===== config.mk =====
export PLATFORM = asap7
export DESIGN_NAME = io_input_conditioner
export DESIGN_NICKNAME = d
export VERILOG_FILES = /design/src/rtl/io_cond_pkg.sv /design/src/rtl/debounce_bit.sv /design/src/rtl/io_input_conditioner.sv
export SDC_FILE = /design/constraint.sdc
export NUM_CORES = 1
export LEC_CHECK = 0
export BUFFER_PORTS_ARGS = -buffer_cell BUFx2_ASAP7_75t_R
export CAP_MARGIN = 20
export CORE_AREA = 2.5 2.5 16.9 17.1
export CORNER = BC
export CTS_BUF_LIST = BUFx16f_ASAP7_75t_R
export CTS_CLUSTER_SIZE = 16
export DETAILED_ROUTE_END_ITERATION = 10
export DIE_AREA = 0 0 19.4 19.6
export SYNTH_ARGS = -nofsm -noshare
export SYNTH_HDL_FRONTEND = slang
export SYNTH_SLANG_ARGS = --single-unit

===== constraint.sdc =====
# times in ps, capacitances in fF
create_clock -name clk -period 250 [get_ports clk]
set_input_delay 50 -clock clk [delete_from_list [all_inputs] [get_ports clk]]
set_output_delay 50 -clock clk [all_outputs]
set_load 3 [all_outputs]

===== src/rtl/io_cond_pkg.sv =====
// Shared constants and types for the board-input conditioner.
package io_cond_pkg;

  localparam int NUM_SW  = 16;
  localparam int NUM_BTN = 4;

  localparam int DB_COUNT_DEFAULT = 250000;
  localparam int CNT_W_DEFAULT    = 18;

  // Field positions of the press flags inside the I/O-mapped button status word.
  localparam int EVENTS_BIT_LSB  = 0;
  localparam int OVERRUN_BIT_LSB = EVENTS_BIT_LSB + NUM_BTN;

  typedef logic [NUM_BTN-1:0] btn_vec_t;
  typedef logic [NUM_SW-1:0]  sw_vec_t;

endpackage


===== src/rtl/debounce_bit.sv =====
// One input bit: 2-flop synchroniser, then a level that only changes after
// DB_COUNT consecutive cycles of disagreement with the synchronised input.
module debounce_bit #(
  parameter int DB_COUNT = 4,
  parameter int CNT_W    = 3
) (
  input  logic clk,
  input  logic reset,
  input  logic raw,
  output logic level
);

  localparam logic [CNT_W-1:0] CNT_LAST = CNT_W'(DB_COUNT - 1);

  logic             sync1;
  logic             sync2;
  logic [CNT_W-1:0] cnt;

  // NOTE: state registers use non-blocking assignments so every flop samples
  // the pre-edge value of its neighbours; blocking here would collapse the
  // synchroniser into a single stage.
  always_ff @(posedge clk) begin
    if (reset) begin
      sync1 <= 1'b0;
      sync2 <= 1'b0;
      cnt   <= '0;
      level <= 1'b0;
    end else begin
      sync1 <= raw;
      sync2 <= sync1;
      if (sync2 == level) begin
        cnt <= '0;
      end else if (cnt == CNT_LAST) begin
        level <= sync2;
        cnt   <= '0;
      end else begin
        cnt <= cnt + CNT_W'(1);
      end
    end
  end

endmodule


===== src/rtl/io_input_conditioner.sv =====
// Conditions raw switches/buttons and keeps sticky press/overrun flags.
// Define IOC_SWITCH_DEBOUNCE_EN to debounce switches as well as buttons.
module io_input_conditioner
  import io_cond_pkg::*;
#(
  parameter int DB_COUNT = DB_COUNT_DEFAULT,
  parameter int CNT_W    = CNT_W_DEFAULT
) (
  input  logic               clk,
  input  logic               reset,
  input  logic [NUM_SW-1:0]  switches_raw,
  input  logic [NUM_BTN-1:0] buttons_raw,
  input  logic [NUM_BTN-1:0] clr_events,
  output logic [NUM_SW-1:0]  switches,
  output logic [NUM_BTN-1:0] buttons,
  output logic [NUM_BTN-1:0] btn_events,
  output logic [NUM_BTN-1:0] btn_overrun,
  output logic               event_any
);

  btn_vec_t btn_prev;
  btn_vec_t rise;
  btn_vec_t events_next;
  btn_vec_t overrun_next;

  for (genvar i = 0; i < NUM_BTN; i++) begin : g_btn
    debounce_bit #(.DB_COUNT(DB_COUNT), .CNT_W(CNT_W)) u_db (
      .clk   (clk),
      .reset (reset),
      .raw   (buttons_raw[i]),
      .level (buttons[i])
    );
  end

`ifdef IOC_SWITCH_DEBOUNCE_EN
  for (genvar i = 0; i < NUM_SW; i++) begin : g_sw
    debounce_bit #(.DB_COUNT(DB_COUNT), .CNT_W(CNT_W)) u_db (
      .clk   (clk),
      .reset (reset),
      .raw   (switches_raw[i]),
      .level (switches[i])
    );
  end
`else
  sw_vec_t sw_sync1;
  sw_vec_t sw_sync2;

  always_ff @(posedge clk) begin
    if (reset) begin
      sw_sync1 <= '0;
      sw_sync2 <= '0;
    end else begin
      sw_sync1 <= switches_raw;
      sw_sync2 <= sw_sync1;
    end
  end

  assign switches = sw_sync2;
`endif

  // NOTE: every always_comb output gets a value on every path, so no latch
  // can be inferred.
  // A press coinciding with its clear wins: the event is kept, overrun is not.
  always_comb begin
    rise         = buttons & ~btn_prev;
    events_next  = rise | (btn_events & ~clr_events);
    overrun_next = (rise & btn_events & ~clr_events) | (btn_overrun & ~clr_events);
  end

  always_ff @(posedge clk) begin
    if (reset) begin
      btn_prev    <= '0;
      btn_events  <= '0;
      btn_overrun <= '0;
      event_any   <= 1'b0;
    end else begin
      btn_prev    <= buttons;
      btn_events  <= events_next;
      btn_overrun <= overrun_next;
      event_any   <= |events_next;
    end
  end

endmodule

==> summary.md <==
• 28 ps — FF-to-FF setup slack
• simple AND/OR/NAND/NOR gates — Largest delay share family, worst path
• 3.83% — xor and xnor area share after synthesis
• 2.4% — combinational fraction of design power
• 52.6 nW — leakage power
• 19.6 um — die height
• 2 — Longest Clk Path Bufs
• 380 um2 — area of the die
• 37.6 um2 — register cell area after layout
• 0 — Diodes inserted
• 5 — number of cells on the worst reg-to-reg path
• 0 — endpoints failing setup
• 4.08% — post-synthesis compound-gate area fraction
• register — crit start category
• 51 ps — clock insertion delay at the later pin of the skew report
• 129 — register bit total from synthesis
• 17 — Inserted Clock Buffers
• 6.03 — average vias per placed instance
• 1850 um — wire length of the first global-routing pass
• 844 um — half-perimeter wire length after detailed placement
• OR4x1_ASAP7_75t_R — Most common cell on crit path
• 473 um — wl on M2
• g_btn[0].u_db.cnt[0]$_SDFF_PP0_ — Setup crit start
• 440 uW — power spent charging and discharging nets
• 4064 — vias in the first global route
• 1.65 um — routed length per placed instance
• 4113 — routed vias
• 10 ps — clock-pin slew on the worst setup and hold paths
• 110 — Starting DRT DRC Count
• 222 ps — crit path time final
• 1 — total number of yosys warnings
• 589 — number of nets in the final layout
• input pin to register — Hold/Removal Path Class
• 71.1 um2 — post-synthesis instance area
• 497 um — wire length on M3
• DFFHQNx1_ASAP7_75t_R — Critical-path top delay cell
• 0% — synthesized-area fraction occupied by adder cells
• 4.50 GHz — f_max
• register to register — path type of the worst setup path
• 34.6% — simple-gate share of the synthesized area
• 77.3 um2 — cell area after placement
• 0 — global route total overflow
• BUFx16f_ASAP7_75t_R — CTS Root Cell
• 0 — Post-CTS Setup Repair Bufs
• g_btn[0].u_db.cnt[0]$_SDFF_PP0_ — Reg-to-Reg Start
• 528 — nets in the synthesized netlist
• switches_raw[3] — worst hold start
• 3.71% — global-route total usage across every layer
• 0 — Hold Fails Final Rpt
• 4 — H-tree depth
• 0 — Routed Antenna Nets
• g_btn[0].u_db.cnt[15]$_SDFF_PP0_ — capture instance of the worst register-to-register path
• 27 — Netlist cell types
• sw_sync1[3]$_SDFF_PP0_ — capture endpoint of the worst hold path
• 10.1 ps — Worst Skew
• 1.54 mW — internal portion of total power
• 66.7% — Worst slew margin
• 53 — row cnt
• 22.2% — switching part of the total power
• completed — run status
• 0 — quantity of hold-fixing buffers added after cts
• 502 — number of cells produced by synthesis
• 19.4 um — Chip Width
• 84.8 um2 — final non-filler cell area
• 47 ps — Critical Path Max Stage Delay
• 3 — number of detailed-routing iterations run before antenna repair
• 0 — Slew Viols, Final
• 57.3% — clock share of power
• 5 — Crit path depth
• 25.4 ps — worst slack at placement
• 0.00976 V — Worst IR Drop VDD
• 1130 um — overall routed net length
• 0 ps — Setup Total Neg Slack
• 34.7% — starting utilization of the core area
• 0 — post-CTS sizing
• register — sort of element at the end of the critical path
• false — setup repair after global routing missed its margin
• 19.2% — synthesis-to-finish area growth
• 205 um2 — Core Footprint
• 0% — Post-synth ARST share
• 1.98 mW — Power Total
• 0 — buffer and inverter count on the worst path
• 0.525 — gpl congestion
• 27.8 ps — PnR worst setup slack
• 54 — total of buffers placed on input and output ports
• 52.9% — share of the yosys chip area belonging to registers
• 2 — number of stages on the worst hold path
• 0 — reported max-cap violation count
• 40.3% — sequential share of power
• 9.92 ps — Fin Hold WS
• 34 — maximum number of pins on one net before global-route repair
• built — TritonCTS clock tree
• 55 — number of primary I/O pins
• 0.142 um2 — post-synthesis average cell area
• 0 — post-route DRC violation count
• 30.2 um2 — Multi-input gate area
• OR5x1 > OR4x1 > OR4x1 > XOR2x2 > AND2x4 — worst path cell trace
• 6 — highest net fanout along the worst path
• 29.9% — proportion of layout cells with a drive suffix above 1
• DFFHQNx1_ASAP7_75t_R — Top FF cell, synth
• simple AND/OR/NAND/NOR gates — combinational family with the most area after synthesis
• 23400 mW/mm2 — Power Density
• 256 ps — Data arrival, critical path
• 88.9% — crit share post-route
• 283 ps — required arrival time at the worst endpoint
• 111 um — M4 wirelength from detailed routing
• 129 — clk sinks
• 107 ps — worst slew pin tran
• 955 — Filler cells
[registers in the layout (all words and copies together) (netlist names)]
signal / flops
btn_events: 4
event_any: 1
g_btn.u_db.sync2: 4
g_btn.u_db.sync1: 4
btn_overrun: 4
switches: 16
g_btn.u_db.cnt: 72
sw_sync1: 16
btn_prev: 4
g_btn.u_db.level: 4
[Yosys cell counts (7+ instances only)]
| cell | n | area (um2) |
|---|---|---|
| BUFx2_ASAP7_75t_R | 13 | 0.948 |
| OR3x1_ASAP7_75t_R | 32 | 2.80 |
| NAND2x1_ASAP7_75t_R | 50 | 4.37 |
| INVx1_ASAP7_75t_R | 49 | 2.14 |
| OA211x2_ASAP7_75t_R | 7 | 0.816 |
| OAI21x1_ASAP7_75t_R | 10 | 1.17 |
| OR2x2_ASAP7_75t_R | 19 | 1.66 |
| AND3x1_ASAP7_75t_R | 60 | 5.25 |
| OR5x1_ASAP7_75t_R | 9 | 1.05 |
| NOR2x1_ASAP7_75t_R | 32 | 2.80 |
| XOR2x2_ASAP7_75t_R | 13 | 2.08 |
| OR4x1_ASAP7_75t_R | 15 | 1.53 |
| AND2x2_ASAP7_75t_R | 35 | 3.06 |
| DFFHQNx1_ASAP7_75t_R | 129 | 37.6 |
| AND4x1_ASAP7_75t_R | 7 | 0.714 |
[worst max-delay path by stage]
stage | to | slack (ps)
floorplan | g_btn[0].u_db.cnt[15]$_SDFF_PP0_ | 34
global placement | g_btn[0].u_db.cnt[15]$_SDFF_PP0_ | 29
detailed placement | g_btn[0].u_db.cnt[15]$_SDFF_PP0_ | 25
CTS | g_btn[0].u_db.cnt[15]$_SDFF_PP0_ | 26
global route | g_btn[0].u_db.cnt[15]$_SDFF_PP0_ | 18
finish | g_btn[0].u_db.cnt[15]$_SDFF_PP0_ | 28
[kinds of logic after synthesis]
family / after synthesis
compound gates: 24
flops: 129
simple gates: 268
buf+inv: 64
xor+xnor: 17
[metrics by stage]
stage                     cells  util [%]
after CTS                   682      41.4
after detailed placement    650      37.8
final                       682      41.4
after global routing        682      41.4
after floorplan             502         -
after global placement      650      37.8
[power by group through the flow]
stage	sequential (mW)	clock, mW	combinational [mW]
after global routing	0.797	1.18	0.0505
after global placement	0.818	0	0.0484
after floorplan	0.818	0	0.0334
after CTS	0.799	1.15	0.0487
final	0.798	1.14	0.0479
after detailed placement	0.818	0	0.0486
[worst register-to-register path, stage delays in order (launching register included)]
cell	delay, ps
DFFHQNx1_ASAP7_75t_R	47
OR5x1_ASAP7_75t_R	43
OR4x1_ASAP7_75t_R	42
OR4x1_ASAP7_75t_R	38
XOR2x2_ASAP7_75t_R	29
AND2x4_ASAP7_75t_R	13
[layer usage]
layer	track usage [%]	vias up	part of all wire, %
M1	-	1784	-
M2	7.56	2136	42
M3	6.64	143	44
M4	2.63	50	9.8
M5	1.47	0	4.2
M6	0	0	0
M7	0	-	0
[cell usage in the layout (no fill, tap or decap)]
cell type / n
AND3x1_ASAP7_75t_R: 60
NOR2x1_ASAP7_75t_R: 32
BUFx2_ASAP7_75t_R: 54
BUFx6f_ASAP7_75t_R: 1
OAI21x1_ASAP7_75t_R: 10
BUFx16f_ASAP7_75t_R: 19
OR2x2_ASAP7_75t_R: 19
INVx2_ASAP7_75t_R: 1
AOI21x1_ASAP7_75t_R: 2
XOR2x2_ASAP7_75t_R: 13
INVx6_ASAP7_75t_R: 1
INVx5_ASAP7_75t_R: 7
AOI22x1_ASAP7_75t_R: 4
INVx3_ASAP7_75t_R: 2
NOR3x2_ASAP7_75t_R: 1
AND2x4_ASAP7_75t_R: 2
OR3x1_ASAP7_75t_R: 32
AND2x2_ASAP7_75t_R: 35
OR4x2_ASAP7_75t_R: 1
XNOR2x2_ASAP7_75t_R: 4
DFFHQNx1_ASAP7_75t_R: 129
AND4x1_ASAP7_75t_R: 7
AND3x2_ASAP7_75t_R: 1
INVx1_ASAP7_75t_R: 50
OR5x1_ASAP7_75t_R: 9
CKINVDCx5p33_ASAP7_75t_R: 1
NOR3x1_ASAP7_75t_R: 2
OA21x2_ASAP7_75t_R: 1
NAND2x1_ASAP7_75t_R: 50
BUFx3_ASAP7_75t_R: 2
OA211x2_ASAP7_75t_R: 7
OR4x1_ASAP7_75t_R: 15
AND5x1_ASAP7_75t_R: 2
[cell type report]
| type | count | share of cell area, % |
|---|---|---|
| Clock buffer | 19 | 7.18 |
| Clock inverter | 13 | 1.65 |
| Inverter | 49 | 2.53 |
| Multi-Input combinational cell | 309 | 35.6 |
| Sequential cell | 129 | 44.3 |
| Tap cell | 106 | 3.64 |
| Timing Repair Buffer | 57 | 5.02 |
No activity file was read; power rests on OpenSTA's default activity.
